File: config.mk
export PLATFORM = asap7
export DESIGN_NAME = seven_seg_scan_ctrl
export DESIGN_NICKNAME = d
export VERILOG_FILES = /design/src/rtl/seven_seg_scan_ctrl.sv
export SDC_FILE = /design/constraint.sdc
export NUM_CORES = 1
export LEC_CHECK = 0
export ABC_AREA = 1
export BUFFER_PORTS_ARGS = -buffer_cell BUFx2_ASAP7_75t_R
export CORE_MARGIN = 1
export CORE_UTILIZATION = 45
export CORNER = TC
export CTS_CLUSTER_DIAMETER = 8
export CTS_CLUSTER_SIZE = 24
export DETAILED_ROUTE_END_ITERATION = 16
export MAX_ROUTING_LAYER = M5
export PLACE_DENSITY = 0.67
export SETUP_SLACK_MARGIN = 40.0
export SLEW_MARGIN = 5
export SYNTH_ARGS = -nofsm -noshare
export SYNTH_HDL_FRONTEND = slang
export SYNTH_SLANG_ARGS = --single-unit
File: constraint.sdc
# times in ps, capacitances in fF
create_clock -name clk -period 1130 [get_ports clk]
set_input_delay 56.5 -clock clk [delete_from_list [all_inputs] [get_ports clk]]
set_output_delay 56.5 -clock clk [all_outputs]
set_load 10 [all_outputs]
File: src/rtl/seven_seg_scan_ctrl.sv
// Multiplexed N-digit seven-segment scan controller with PWM dimming,
// leading-zero suppression and frame-aligned double-buffered display data.
module seven_seg_scan_ctrl #(
    parameter int unsigned NUM_DIGITS       = 8,
    parameter int unsigned CLK_DIV          = 100000,
    parameter bit          ANODE_ACTIVE_LOW = 1'b1,
    parameter bit          SEG_ACTIVE_LOW   = 1'b1
) (
    input  logic                    clk,
    input  logic                    clr,
    input  logic [4*NUM_DIGITS-1:0] digits,
    input  logic [NUM_DIGITS-1:0]   dp,
    input  logic [NUM_DIGITS-1:0]   blank,
    input  logic                    lz_suppress,
    input  logic [3:0]              brightness,
    input  logic                    load,
    output logic                    ready,
    output logic                    frame_tick,
    output logic [NUM_DIGITS-1:0]   AN,
    output logic [6:0]              CA,
    output logic                    DP
);

    localparam int unsigned CNT_W    = $clog2(CLK_DIV);
    localparam int unsigned IDX_W    = $clog2(NUM_DIGITS);
    localparam int unsigned DAT_W    = 4 * NUM_DIGITS;
    localparam int unsigned PWM_STEP = CLK_DIV / 16;

    localparam logic [NUM_DIGITS-1:0] AN_OFF = ANODE_ACTIVE_LOW ? '1 : '0;
    localparam logic [6:0]            CA_OFF = SEG_ACTIVE_LOW ? 7'h7F : 7'h00;
    localparam logic                  DP_OFF = SEG_ACTIVE_LOW;

    // Hex to segments, bit order gfedcba, active-high
    function automatic logic [6:0] hex_to_seg(input logic [3:0] v);
        case (v)
            4'h0: hex_to_seg = 7'h3F;
            4'h1: hex_to_seg = 7'h06;
            4'h2: hex_to_seg = 7'h5B;
            4'h3: hex_to_seg = 7'h4F;
            4'h4: hex_to_seg = 7'h66;
            4'h5: hex_to_seg = 7'h6D;
            4'h6: hex_to_seg = 7'h7D;
            4'h7: hex_to_seg = 7'h07;
            4'h8: hex_to_seg = 7'h7F;
            4'h9: hex_to_seg = 7'h6F;
            4'hA: hex_to_seg = 7'h77;
            4'hB: hex_to_seg = 7'h7C;
            4'hC: hex_to_seg = 7'h39;
            4'hD: hex_to_seg = 7'h5E;
            4'hE: hex_to_seg = 7'h79;
            default: hex_to_seg = 7'h71;
        endcase
    endfunction

    logic [CNT_W-1:0]      slot_q, slot_d;
    logic [IDX_W-1:0]      idx_q, idx_d;
    logic                  valid_q, valid_d;
    logic [DAT_W-1:0]      pend_dig_q, pend_dig_d;
    logic [NUM_DIGITS-1:0] pend_dp_q, pend_dp_d;
    logic [NUM_DIGITS-1:0] pend_blank_q, pend_blank_d;
    logic                  pend_lz_q, pend_lz_d;
    logic [DAT_W-1:0]      act_dig_q, act_dig_d;
    logic [NUM_DIGITS-1:0] act_dp_q, act_dp_d;
    logic [NUM_DIGITS-1:0] act_blank_q, act_blank_d;
    logic                  act_lz_q, act_lz_d;
    logic                  ready_q, ready_d;
    logic                  tick_q, tick_d;
    logic [NUM_DIGITS-1:0] an_q, an_d;
    logic [6:0]            ca_q, ca_d;
    logic                  dp_q, dp_d;

    logic                  slot_wrap_c;
    logic                  frame_wrap_c;
    logic [3:0]            nib_c [NUM_DIGITS];
    logic [NUM_DIGITS-1:0] lz_dark_c;
    logic                  zero_run_c;
    logic [CNT_W:0]        pwm_lim_c;
    logic                  pwm_on_c;
    logic                  seg_on_c;
    logic                  dp_on_c;
    logic [NUM_DIGITS-1:0] an_raw_c;
    logic [6:0]            seg_raw_c;

    // Scan counters and load/commit handshake
    always_comb begin
        slot_d       = slot_q + CNT_W'(1);
        idx_d        = idx_q;
        valid_d      = valid_q;
        pend_dig_d   = pend_dig_q;
        pend_dp_d    = pend_dp_q;
        pend_blank_d = pend_blank_q;
        pend_lz_d    = pend_lz_q;
        act_dig_d    = act_dig_q;
        act_dp_d     = act_dp_q;
        act_blank_d  = act_blank_q;
        act_lz_d     = act_lz_q;

        slot_wrap_c  = (slot_q == CNT_W'(CLK_DIV - 1));
        frame_wrap_c = slot_wrap_c && (idx_q == IDX_W'(NUM_DIGITS - 1));

        if (slot_wrap_c) begin
            slot_d = '0;
            idx_d  = frame_wrap_c ? '0 : idx_q + IDX_W'(1);
        end

        if (frame_wrap_c && valid_q) begin
            act_dig_d   = pend_dig_q;
            act_dp_d    = pend_dp_q;
            act_blank_d = pend_blank_q;
            act_lz_d    = pend_lz_q;
            valid_d     = 1'b0;
        end

        // Pending slot only accepts data while empty; a same-edge commit cannot occur then
        if (load && !valid_q) begin
            pend_dig_d   = digits;
            pend_dp_d    = dp;
            pend_blank_d = blank;
            pend_lz_d    = lz_suppress;
            valid_d      = 1'b1;
        end

        ready_d = !valid_d;
        tick_d  = frame_wrap_c;
    end

    // Digit selection, suppression, PWM gating and output polarity
    always_comb begin
        zero_run_c = 1'b1;
        lz_dark_c  = '0;
        for (int i = int'(NUM_DIGITS) - 1; i >= 0; i--) begin
            nib_c[i]     = act_dig_q[4*i +: 4];
            zero_run_c   = zero_run_c && (nib_c[i] == 4'h0);
            lz_dark_c[i] = act_lz_q && zero_run_c && (i != 0);
        end

        pwm_lim_c = (CNT_W + 1)'((32'(brightness) + 32'd1) * PWM_STEP);
        pwm_on_c  = ({1'b0, slot_q} < pwm_lim_c);

        seg_on_c = pwm_on_c && !act_blank_q[idx_q] && !lz_dark_c[idx_q];
        dp_on_c  = pwm_on_c && !act_blank_q[idx_q] && act_dp_q[idx_q];

        an_raw_c = '0;
        if (seg_on_c || dp_on_c) begin
            an_raw_c[idx_q] = 1'b1;
        end
        seg_raw_c = seg_on_c ? hex_to_seg(nib_c[idx_q]) : 7'h00;

        an_d = ANODE_ACTIVE_LOW ? ~an_raw_c : an_raw_c;
        ca_d = SEG_ACTIVE_LOW ? ~seg_raw_c : seg_raw_c;
        dp_d = SEG_ACTIVE_LOW ? ~dp_on_c : dp_on_c;
    end

    always_ff @(posedge clk or negedge clr) begin
        if (!clr) begin
            slot_q       <= '0;
            idx_q        <= '0;
            valid_q      <= 1'b0;
            pend_dig_q   <= '0;
            pend_dp_q    <= '0;
            pend_blank_q <= '1;
            pend_lz_q    <= 1'b0;
            act_dig_q    <= '0;
            act_dp_q     <= '0;
            act_blank_q  <= '1;
            act_lz_q     <= 1'b0;
            ready_q      <= 1'b1;
            tick_q       <= 1'b0;
            an_q         <= AN_OFF;
            ca_q         <= CA_OFF;
            dp_q         <= DP_OFF;
        end else begin
            slot_q       <= slot_d;
            idx_q        <= idx_d;
            valid_q      <= valid_d;
            pend_dig_q   <= pend_dig_d;
            pend_dp_q    <= pend_dp_d;
            pend_blank_q <= pend_blank_d;
            pend_lz_q    <= pend_lz_d;
            act_dig_q    <= act_dig_d;
            act_dp_q     <= act_dp_d;
            act_blank_q  <= act_blank_d;
            act_lz_q     <= act_lz_d;
            ready_q      <= ready_d;
            tick_q       <= tick_d;
            an_q         <= an_d;
            ca_q         <= ca_d;
            dp_q         <= dp_d;
        end
    end

    assign ready      = ready_q;
    assign frame_tick = tick_q;
    assign AN         = an_q;
    assign CA         = ca_q;
    assign DP         = dp_q;

endmodule

Word-level counts from Yosys, hierarchy flattened
Memories as Yosys holds them, arrays and structs flattened.
Cells that the tools add are included.
Cells by class
  $mul: 1
  reduce and logical (&&, ||, !) cells: 32
  $lt $le $gt $ge: 4
  add/sub/neg operators: 3
  bitwise operators: 4
  muxes and demuxes: 17
  equality and inequality tests: 2
Operators with widths (number)
  logical NOT 4 bit: 7
  logical AND 1 bit: 20
  less-than comparator 17 x 18 -> 1 bit: 1
  adder 17 x 1 -> 17 bit (second input constant): 1
  equality test 17 bit (second input constant): 1
  multiplier 5 x 12 -> 17 bit (second input constant): 1
  two-way mux 17 bit: 1
  binary-select mux 4 bit (select 3 bit): 1
  binary-select mux 1 bit (select 3 bit): 3
  two-way mux 4 bit: 2
  two-way mux 8 bit: 1
  inverter 8 bit: 1
  two-way mux 7 bit: 1
  inverter 7 bit: 1
  two-way mux 1 bit: 6
  adder 4 x 1 -> 5 bit (second input constant): 1
  >= comparator 4 bit (second input constant): 1
  logical NOT 1 bit: 4
  less-than comparator 3 x 4 -> 1 bit (second input constant): 1
  inverter 3 -> 4 bit: 1
  adder 3 x 1 -> 3 bit (second input constant): 1
  demux 1 bit (select 3 bit): 1
  equality test 3 bit (second input constant): 1
  >= comparator 3 x 1 -> 1 bit (second input constant): 1
  other kinds (3): 3
Word-level totals
  flip-flop bits (word level): 137
  logic and storage cells: 80
  memories: 1
  output and inout bits: 18
  input bits: 56
  ROM bits: 112
Memories
  (name not given): words 16, width 7, rd ports 1, clocked after memory_dff 0, write ports 0, RTL line 35  | case (v)

Depth between registers and ports, before layout
Gate-level depths: netlist of run 1.
  depth after elaboration: 15
  gate-level depth with buffers: 15
  mapped depth without buffers: 13

Least setup slack after synthesis of run 1
No wires, ideal clock.
  path type: flip-flop to flip-flop
  start: register slot_q[4]
  end: register act_dig_q[11]
  data arrival time: 354.1 ps
  cell stages (with the launch flop): 12
  library setup time: 19.3 ps
  required time: 1110.7 ps
  period minus slack after synthesis: 373.4 ps
  buffers on the path: 2
  slack: 756.6 ps
  cells stage by stage: DFFASRHQNx1 -> INVx1 -> AND3x1 -> AND4x1 -> AND3x1 -> AND2x2 -> INVx1 -> OR4x1 -> BUFx6f -> BUFx3 -> NOR2x1 -> AO21x1
Between the ends
  word-level cells in the longest chain between the ends: 3
Ends and longest elaborated chain
  start, declared: RTL line 55  | logic [CNT_W-1:0] slot_q, slot_d;
  start signal, assigned: RTL line 173  | slot_q <= slot_d;
  equality test 17 bit: RTL line 98  | slot_wrap_c = (slot_q == CNT_W'(CLK_DIV - 1));
  logical AND 1 bit: RTL line 99  | frame_wrap_c = slot_wrap_c && (idx_q == IDX_W'(NUM_DIGITS - 1));
  logical AND 1 bit: RTL line 106  | if (frame_wrap_c && valid_q) begin
  end signal, assigned: RTL line 180  | act_dig_q <= act_dig_d;
  end, declared: RTL line 62  | logic [DAT_W-1:0] act_dig_q, act_dig_d;
No other way between the ends.
A chain may end at the register's enable or synchronous reset.

Final worst setup path of run 1
  start: register idx_q[0]
  end: register valid_q
Between the ends
  word-level cells in the longest chain between the ends: 5
Ends and longest elaborated chain
  start, declared: RTL line 56  | logic [IDX_W-1:0] idx_q, idx_d;
  start signal, assigned: RTL line 174  | idx_q <= idx_d;
  equality test 3 bit: RTL line 99
  logical AND 1 bit: RTL line 99
  logical AND 1 bit: RTL line 106
  two-way mux 1 bit: RTL line 106
  two-way mux 1 bit: RTL line 115  | if (load && !valid_q) begin
  via valid_d: RTL line 57  | logic valid_q, valid_d;
  end signal, assigned: RTL line 175  | valid_q <= valid_d;
  end, declared: RTL line 57
The timed path passes the listed nets, and every way through them passes these cells.

==> flow_summary.toml, run 1 <==
[timing]
worstMarginPinSlew_ps = 248.4
clock_skew_ps = 9.080
fin_tns_setup_ps = 0
fin_ws_ps = 592.4
fin_crit_ps = 537.6
period_share = 0.4758
timing.fmax_mhz = 1860
finalHoldViolCount = 0
report.final.setup_viol = 0
rsz0062_at_grt = "no"
slew_headroom = 0.2238
final-max-slew-violation-count = 0

[worst_setup_path]
cp.required_ps = 1188
setup.worst_path.end_class = "register"
slowest_delay_ps = 145
worst-setup-path-type = "reg2reg"
crit_path_top_delay_cell = "NOR2x1"
r2r-start = "idx_q[0]$_DFFE_PN0P_"
path_cells = "INVx2, AND2x2, NAND2x1, NOR2x1, AOI21x1"
arrival_ps = 596
cp-startpoint = "idx_q[0]$_DFFE_PN0P_"
path_max_fanout = 22
start_kind = "register"

[global_routing]
m3_usage = 0.1582
grt_max_degree = 74
overflow = 0
grt_pass1_wl_mm = 3.280
grt_pass1_vias = 6875
busiest_layer = "M2"
grt_use_total = 0.1063
use_m2 = 0.2016
gr-usage-m4 = 0.02232

[routing]
drtIter0Drc = 232
wl_per_cell_um = 1.696
ant_nets = 0
via_per_inst = 6.333
drt_pass1_iterations = 4
vias = 7220
wirelength_mm = 1.934
drc = 0

[synthesis]
synth-simple-area-share = 0.2083
avgSynthCellArea_um2 = 0.1411
synthAdderAreaFrac = 0.004845
synth_area_leaders = "DFFASRHQNx1 (48%), NOR2x1 (9.2%), AO21x1 (8.6%)"
synthFlopType = "DFFASRHQNx1"
ys_seq_elements = 137
synth_top_area_frac = 0.4793
yosysTopAreaCell = "DFFASRHQNx1"
synth_compound_area_frac = 0.2117
yosysMostFrequentCell = "DFFASRHQNx1"
netlist_area_um2 = 108.3
yosys-top-cells-count = "DFFASRHQNx1 (137), NOR2x1 (114), AO21x1 (107)"
yosysSeqAreaShare = 0.4793
ys_types = 34
yosysWarnings = 1
synth_comb_area_leader = "compound AO/OA/AOI/OAI gates"
synthXorXnorAreaFrac = 0.02813
ys_async_sr_fraction = 1.000
syn_inst = 768

[cells_and_area]
final_cell_area_um2 = 129.4
layout-drive-gt1-share = 0.2339
antenna_cells = 0
syn_to_final_growth_pct = 19.43
fin_nets = 1070
instances_no_fill = 1140

[clock_tree]
worstSkewPairLatency_ps = 87
max-clock-path-buffers = 2
root_buffer = "BUFx4"
cts_inserted_buffers = 17
postCtsSetupBuffers = 0
clk_pin_slew_ps = 16
cts_tree = "built"
cts_sinks = 137
htreeDepth = 4

[outcome]
status = "complete, no violations"

[min_path]
min_path_type = "in2reg"
hp-start = "digits[12]"

[power_and_ir_drop]
cellLeakagePower_nw = 103.9
finalPower_mw = 0.2665
p_per_area_mw_per_mm2 = 2060
vdd_drop_max_v = 0.001158

[die]
pin_count = 74
start_util = 0.4558
die_w_um = 17.52
die_h_um = 17.52
dieArea_um2 = 306.8
rows = 57
coreArea_um2 = 237.7

[placed_design]
place_inst = 1058
globalplace.congestion = 0.6036
dpl.hpwl_mm = 1.405
portBuffers = 73
place_area_um2 = 120.3
dp_slack_ps = 603.5

[run]
max_cap_violations = 0
==> final timing paths <==
path / endpoint / slack (ps) / cells after the start
max: valid_q$_DFF_PN0_ / 592 / 5
min: pend_dig_q[12]$_DFFE_PN0P_ / 5 / 3
max reg2reg: valid_q$_DFF_PN0_ / 592 / 5
min reg2reg: slot_q[0]$_DFF_PN0_ / 55 / 0
max in group asynchronous: CA[6]$_DFF_PN1_ / 933 / 3
min in group asynchronous: pend_dig_q[14]$_DFFE_PN0P_ / 12 / 2
==> cells by family (layout without fill, tap and decap cells) <==
kind of cell,after synthesis,count (layout)
adder cells (fa/ha/maj),4,4
other,1,137
AO/OA/AOI/OAI,225,225
AND/OR/NAND/NOR,249,249
XOR/XNOR,19,19
flip-flops,137,137
buffers and inverters,133,255
==> layer usage <==
layer,routed length (µm),part of all wire,vias to the layer above
M2,804,0.42,3997
M3,946,0.49,311
M1,-,-,2861
M4,137,0.071,51
M5,45,0.023,0
M7,0,0,-
M6,0,0,0
==> cells in the final DEF (no fill, tap or decap), drive strengths merged, types with 4 or more instances in the layout <==
master,count
BUF,151
DFFASRHQN,137
TIEHI,137
NOR2,117
AO21,108
INV,103
NAND2,51
OAI21,48
AOI21,28
OA21,27
AND3,27
OR3,24
XOR2,16
AND2,15
AND4,5
OA211,4
AND5,4
MAJ,4
==> power by group <==
| part | leakage (nW) | switching, mW | total, mW | internal (mW) |
|---|---|---|---|---|
| sequential | 23.4 | 0.00000168 | 0.0979 | 0.0979 |
| clock | 7.37 | 0.0583 | 0.142 | 0.0837 |
| combinational | 73.1 | 0.0165 | 0.0265 | 0.00997 |
==> sequential cells by signal (all words and copies together), names as in the netlist, 3 cells and up <==
register	flops
pend_dig_q	32
pend_dp_q	8
pend_blank_q	8
AN	8
CA	7
act_dig_q	32
idx_q	3
act_dp_q	8
slot_q	17
act_blank_q	8
==> worst max-delay path, delay by kind of cell, from the launching register on <==
family	cells	cell delay, ps
buffers and inverters	1	66
AOI/OAI and AO/OA	1	42
and+or+nand+nor	3	266
DFF	1	119
==> per-stage QoR <==
stage / utilization / hold WS, ps
finish: 0.5444 / 5.428
global placement: 0.5063 / 52.23
CTS: 0.5441 / 2.993
global route: 0.5444 / 0.09500
floorplan: - / 29.83
detailed placement: 0.5063 / 53.08
==> layout make-up <==
class | instances | area (µm²)
clock buffers | 24 | 4.476
clock inverters | 7 | 0.8748
fillers | 1250 | 108.3
inverters | 97 | 4.330
multi-input cells | 497 | 49.08
flip-flops and latches | 137 | 51.93
well taps | 114 | 3.324
tie cells | 137 | 5.992
repair buffers | 127 | 9.390
==> what timing repair did <==
action                    4_1_cts  5_1_grt
hold endpoints to repair       50        2
hold buffers                   50        1
gates resized for setup         0        0
(Power assumes the default switching activity.)
==> inputs of run 2 (changes only) <==
--- a/config.mk
+++ b/config.mk
@@ -14,7 +14,7 @@
 export CTS_CLUSTER_SIZE = 24
 export DETAILED_ROUTE_END_ITERATION = 16
 export MAX_ROUTING_LAYER = M5
-export PLACE_DENSITY = 0.67
+export PLACE_DENSITY = 0.69
 export SETUP_SLACK_MARGIN = 40.0
 export SLEW_MARGIN = 5
 export SYNTH_ARGS = -nofsm -noshare
==> constraint.sdc (replaced) <==
# times in ps, capacitances in fF
create_clock -name clk -period 490 [get_ports clk]
set_input_delay 24.5 -clock clk [delete_from_list [all_inputs] [get_ports clk]]
set_output_delay 24.5 -clock clk [all_outputs]
set_load 10 [all_outputs]
==> flow_summary.toml, run 2 (synthesized netlist as in run 1, its figures left out) <==
[routing]
wl_per_cell_um = 1.661
drt_pass1_iterations = 4
drtIter0Drc = 172
wirelength_mm = 2.083
drc = 0
via_per_inst = 6.238
ant_nets = 0
vias = 7823

[timing]
period_share = 0.8552
final-max-slew-violation-count = 0
timing.fmax_mhz = 2386
clock_skew_ps = 5.427
fin_crit_ps = 419.0
worstMarginPinSlew_ps = 249.3
finalHoldViolCount = 0
slew_headroom = 0.2211
rsz0062_at_grt = "no"
fin_tns_setup_ps = 0
report.final.setup_viol = 0

[global_routing]
grt_use_total = 0.1125
grt_pass1_vias = 7431
overflow = 0
grt_max_degree = 55
grt_pass1_wl_mm = 3.494

[clock_tree]
clk_pin_slew_ps = 16
cts_sinks = 137
root_buffer = "BUFx4"
htreeDepth = 4
postCtsSetupBuffers = 0
worstSkewPairLatency_ps = 84
cts_inserted_buffers = 17
cts_tree = "built"
cts_resized = 0
max-clock-path-buffers = 2

[power_and_ir_drop]
cellLeakagePower_nw = 116.4
p_per_area_mw_per_mm2 = 4452
vdd_drop_max_v = 0.002050

[cells_and_area]
layout-drive-gt1-share = 0.3105
final_cell_mix = "BUFx2 (228), DFFASRHQNx1 (137), TIEHIx1 (137)"
antenna_cells = 0
nFillCells = 1221
final-seq-area_um2 = 51.93
layout_commonest_cell = "BUFx2"
fin_nets = 1185
syn_to_final_growth_pct = 27.01
instances_no_fill = 1254
multi_input_area_um2 = 49.08
top_regs = "act_dig_q: 32 flops, pend_dig_q: 32 flops, slot_q: 17 flops"

[min_path]
min_path_type = "in2reg"

[placed_design]
globalplace.congestion = 0.6468
place_inst = 1068
portBuffers = 73
dpl.hpwl_mm = 1.452

[worst_setup_path]
start_kind = "register"
arrival_ps = 482
r2r-end = "CA[3]$_DFF_PN1_"
cp-startpoint = "idx_q[0]$_DFFE_PN0P_"
cp.required_ps = 553
worst-setup-path-type = "reg2reg"
r2r-start = "idx_q[0]$_DFFE_PN0P_"
reg2reg_depth = 11
endpoint = "CA[3]$_DFF_PN1_"
path_max_fanout = 13
setup.worst_path.end_class = "register"
ff2ff_setup_slack_ps = 71

[die]
die_h_um = 17.52
rows = 57
die_w_um = 17.52
coreArea_um2 = 237.7
dieArea_um2 = 306.8
start_util = 0.4558
pin_count = 74

[run]
max_cap_violations = 0

[outcome]
status = "complete, no violations"
## run 2: cell count changes in the layout (fill, tap and decap cells not counted)
| cell | delta |
|---|---|
| BUFx2 | +103 |
| BUFx3 | +8 |
| INVx4 | -2 |
| BUFx6f | +2 |
| BUFx10 | -1 |
| INVx3 | +4 |
| INVx6 | +1 |
| CKINVDCx5p33 | -1 |
## run 2: area by class of cell
| cell class | count | area share |
|---|---|---|
| clock buffers | 21 | 0.02999 |
| clock inverters | 9 | 0.005722 |
| inverters | 97 | 0.03147 |
| multi-input cells | 497 | 0.3566 |
| flip-flops and latches | 137 | 0.3774 |
| well taps | 114 | 0.02416 |
| tie cells | 137 | 0.04355 |
| repair buffers | 242 | 0.1311 |
## run 2: how the worst min path moves through the flow
stage / from / to / slack, ps / depth (start not counted)
after CTS: digits[11] / pend_dig_q[11]$_DFFE_PN0P_ / 9 / 5
after global placement: digits[6] / pend_dig_q[6]$_DFFE_PN0P_ / 49 / 2
final: digits[11] / pend_dig_q[11]$_DFFE_PN0P_ / 11 / 5
after detailed placement: digits[0] / pend_dig_q[0]$_DFFE_PN0P_ / 49 / 2
after global routing: blank[0] / pend_blank_q[0]$_DFFE_PN1P_ / 7 / 5
after floorplan: clr / AN[0]$_DFF_PN1_ / -2 / 0
## run 2: critical path, cell delays in order (launching register included)
cell and delay, ps:
DFFASRHQNx1 75, INVx2 36, NOR2x1 50, INVx1 28, OA21x2 27, OA211x2 28
AOI21x1 25, INVx1 46, NOR2x1 32, AOI21x1 18, NOR2x1 14, OAI21x1 16
## run 2: per-layer routing
layer	vias up	part of all wire	routed length (µm)	GRT usage
M1	3090	-	-	-
M2	4280	0.40	833	0.2086
M3	403	0.50	1040	0.1732
M4	50	0.081	168	0.02322
M5	0	0.020	41	0.01846
M6	0	0	0	-
M7	-	0	0	-
## run 2: repair_timing
| action | in CTS | in global routing |
|---|---|---|
| hold buffers | 156 | 0 |
| hold endpoints to repair | 104 | 0 |
| endpoints found under the setup margin | 0 | 0 |
## run 2: metrics by stage
stage	power [mW]	hold WS (ps)	setup slack, ps	area [µm²]	util
2_1_floorplan	0.2693	-2.168	116.6	114.3	-
3_3_place_gp	0.2856	49.00	79.84	121.3	0.5104
3_5_place_dp	0.2858	49.22	72.10	121.3	0.5104
4_1_cts	0.6142	8.566	73.63	137.6	0.5789
5_1_grt	0.6289	6.607	50.25	137.6	0.5789
6_report	0.6126	10.53	70.97	137.6	0.5789
## run 2: where the power goes
part / total [mW] / switching [mW] / internal, mW
Sequential: 0.226 / 0.00000407 / 0.226
Clock: 0.318 / 0.136 / 0.182
Combinational: 0.0692 / 0.0402 / 0.0289
==> inputs of run 3 (changes only) <==
--- a/config.mk
+++ b/config.mk
@@ -7,6 +7,7 @@
 export LEC_CHECK = 0
 export ABC_AREA = 1
 export BUFFER_PORTS_ARGS = -buffer_cell BUFx2_ASAP7_75t_R
+export CORE_ASPECT_RATIO = 0.75
 export CORE_MARGIN = 1
 export CORE_UTILIZATION = 45
 export CORNER = TC
@@ -14,7 +15,7 @@
 export CTS_CLUSTER_SIZE = 24
 export DETAILED_ROUTE_END_ITERATION = 16
 export MAX_ROUTING_LAYER = M5
-export PLACE_DENSITY = 0.69
+export PLACE_DENSITY = 0.66
 export SETUP_SLACK_MARGIN = 40.0
 export SLEW_MARGIN = 5
 export SYNTH_ARGS = -nofsm -noshare
==> flow_summary.toml, run 3 (synthesized netlist as in run 1, its figures left out) <==
[worst_setup_path]
arrival_ps = 485
cp-startpoint = "idx_q[0]$_DFFE_PN0P_"
worst-setup-path-type = "reg2reg"
r2r-start = "idx_q[0]$_DFFE_PN0P_"
setup.worst_path.end_class = "register"
path_max_fanout = 13
cp.required_ps = 552
start_kind = "register"

[die]
coreArea_um2 = 236.5
pin_count = 74
die_w_um = 19.92
dieArea_um2 = 307.5
start_util = 0.4582
rows = 49
die_h_um = 15.44

[power_and_ir_drop]
combPwrFrac = 0.110
cellLeakagePower_nw = 116.4
p_clk_frac = 0.526
internal_power_mw = 0.4369
power_frac_seq = 0.364
p_per_area_mw_per_mm2 = 4514
p_sw_frac = 0.2955
vdd_drop_max_v = 0.002278
p_switching_mw = 0.1833

[global_routing]
grt_max_degree = 108
grt_pass1_vias = 7141
grt_pass1_wl_mm = 3.390
grt_use_total = 0.1090
overflow = 0

[routing]
wl_per_cell_um = 1.631
via_per_inst = 6.261
drt_pass1_iterations = 4
drtIter0Drc = 151
drc = 0
wirelength_mm = 2.019
vias = 7751
ant_nets = 0

[cells_and_area]
postLayoutCoreUtil = 0.5811
fin_nets = 1183
final_cell_mix = "BUFx2 (228), DFFASRHQNx1 (137), TIEHIx1 (137)"
syn_to_final_growth_pct = 26.83
antenna_cells = 0
nFillCells = 1268
layout_commonest_cell = "BUFx2"
layout-drive-gt1-share = 0.3114
top_regs = "act_dig_q: 32 flops, pend_dig_q: 32 flops, slot_q: 17 flops"

[min_path]
min_path_type = "in2reg"
hp-start = "digits[31]"

[placed_design]
portBuffers = 73
globalplace.congestion = 0.6105
dpl.hpwl_mm = 1.442

[timing]
final-max-slew-violation-count = 0
timing.fmax_mhz = 2364
finalHoldViolCount = 0
slew_headroom = 0.3723
fin_tns_setup_ps = 0
fin_crit_ps = 423.1
clock_skew_ps = 6.347
rsz0062_at_grt = "no"
report.final.setup_viol = 0
period_share = 0.8634
worstMarginPinSlew_ps = 200.9

[clock_tree]
cts_inserted_buffers = 17
max-clock-path-buffers = 2
worstSkewPairLatency_ps = 85
cts_tree = "built"
cts_sinks = 137
htreeDepth = 4
clk_pin_slew_ps = 17
root_buffer = "BUFx4"

[outcome]
status = "complete, no violations"

[run]
max_cap_violations = 0
==> run 3: changes by cell type in the layout (fill, tap and decap cells not counted) <==
cell | previous run | this run
BUFx10 | 18 | 19
INVx3 | 5 | 2
INVx6 | 1 | 4
NOR2x2 | 3 | 4
CKINVDCx6p67 | 0 | 1
BUFx8 | 2 | 1
NOR2x1 | 114 | 113
INVx4 | 0 | 2
INVx5 | 3 | 1
BUFx6f | 3 | 0
BUFx3 | 10 | 12
==> run 3: final timing paths <==
| kind | slack, ps | cells past startpoint | endpoint |
|---|---|---|---|
| max in group asynchronous | 353 | 5 | CA[3]$_DFF_PN1_ |
| setup / recovery | 67 | 11 | CA[3]$_DFF_PN1_ |
| hold reg to reg | 55 | 0 | slot_q[0]$_DFF_PN0_ |
| setup reg to reg | 67 | 11 | CA[3]$_DFF_PN1_ |
| min in group asynchronous | 15 | 5 | pend_dig_q[21]$_DFFE_PN0P_ |
| hold / removal | 10 | 5 | pend_dig_q[31]$_DFFE_PN0P_ |
==> run 3: cell type report <==
class | count | area [µm²] | area share
Clock buffer | 22 | 4.097 | 0.02981
Clock inverter | 10 | 1.239 | 0.009019
Inverter | 97 | 4.330 | 0.03151
Multi-Input combinational cell | 497 | 49.13 | 0.3576
Sequential cell | 137 | 51.93 | 0.3779
Tap cell | 98 | 2.858 | 0.02080
Tie cell | 137 | 5.992 | 0.04361
Timing Repair Buffer | 240 | 17.83 | 0.1298
==> run 3: per-stage QoR <==
step	hold WS, ps	std cells	worst slack [ps]	power, mW	cell area [µm²]
floorplan	-2.168	904	116.6	0.2693	114.3
global placement	42.35	1052	63.21	0.2857	120.8
detailed placement	42.88	1052	52.05	0.2857	120.8
CTS	5.414	1237	52.88	0.6235	137.3
global route	4.850	1238	49.85	0.6377	137.4
finish	10.11	1238	66.91	0.6203	137.4
==> run 3: power by group through the flow <==
stage	sequential (mW)	clock (mW)	combinational (mW)
2_1_floorplan	0.231	0	0.0379
3_3_place_gp	0.231	0	0.0543
3_5_place_dp	0.231	0	0.0544
4_1_cts	0.226	0.330	0.0681
5_1_grt	0.225	0.340	0.0727
6_report	0.226	0.326	0.0685
==> run 3: metal layers <==
layer	GRT usage	part of all wire	vias up	wire length (µm)
M4	0.02281	0.079	45	160
M6	-	0	0	0
M3	0.1463	0.45	348	909
M2	0.2268	0.45	4270	905
M5	0.01900	0.021	0	43
M7	-	0	-	0
M1	-	-	3088	-
==> run 3: repair_timing <==
item | 4_1_cts | 5_1_grt
resized for setup | 0 | 1
setup buffers | 0 | 0
hold buffers | 153 | 1
endpoints found under the setup margin | 0 | 5
endpoints found under the hold margin | 81 | 4
==> run 3: critical path, stage by stage (launching register included) <==
cell and delay, ps:
DFFASRHQNx1 85, INVx2 44, NOR2x2 39, INVx1 22, OA21x2 25, OA211x2 28, AOI21x1 26, INVx1 48
NOR2x1 34, AOI21x1 19, NOR2x1 14, OAI21x1 16
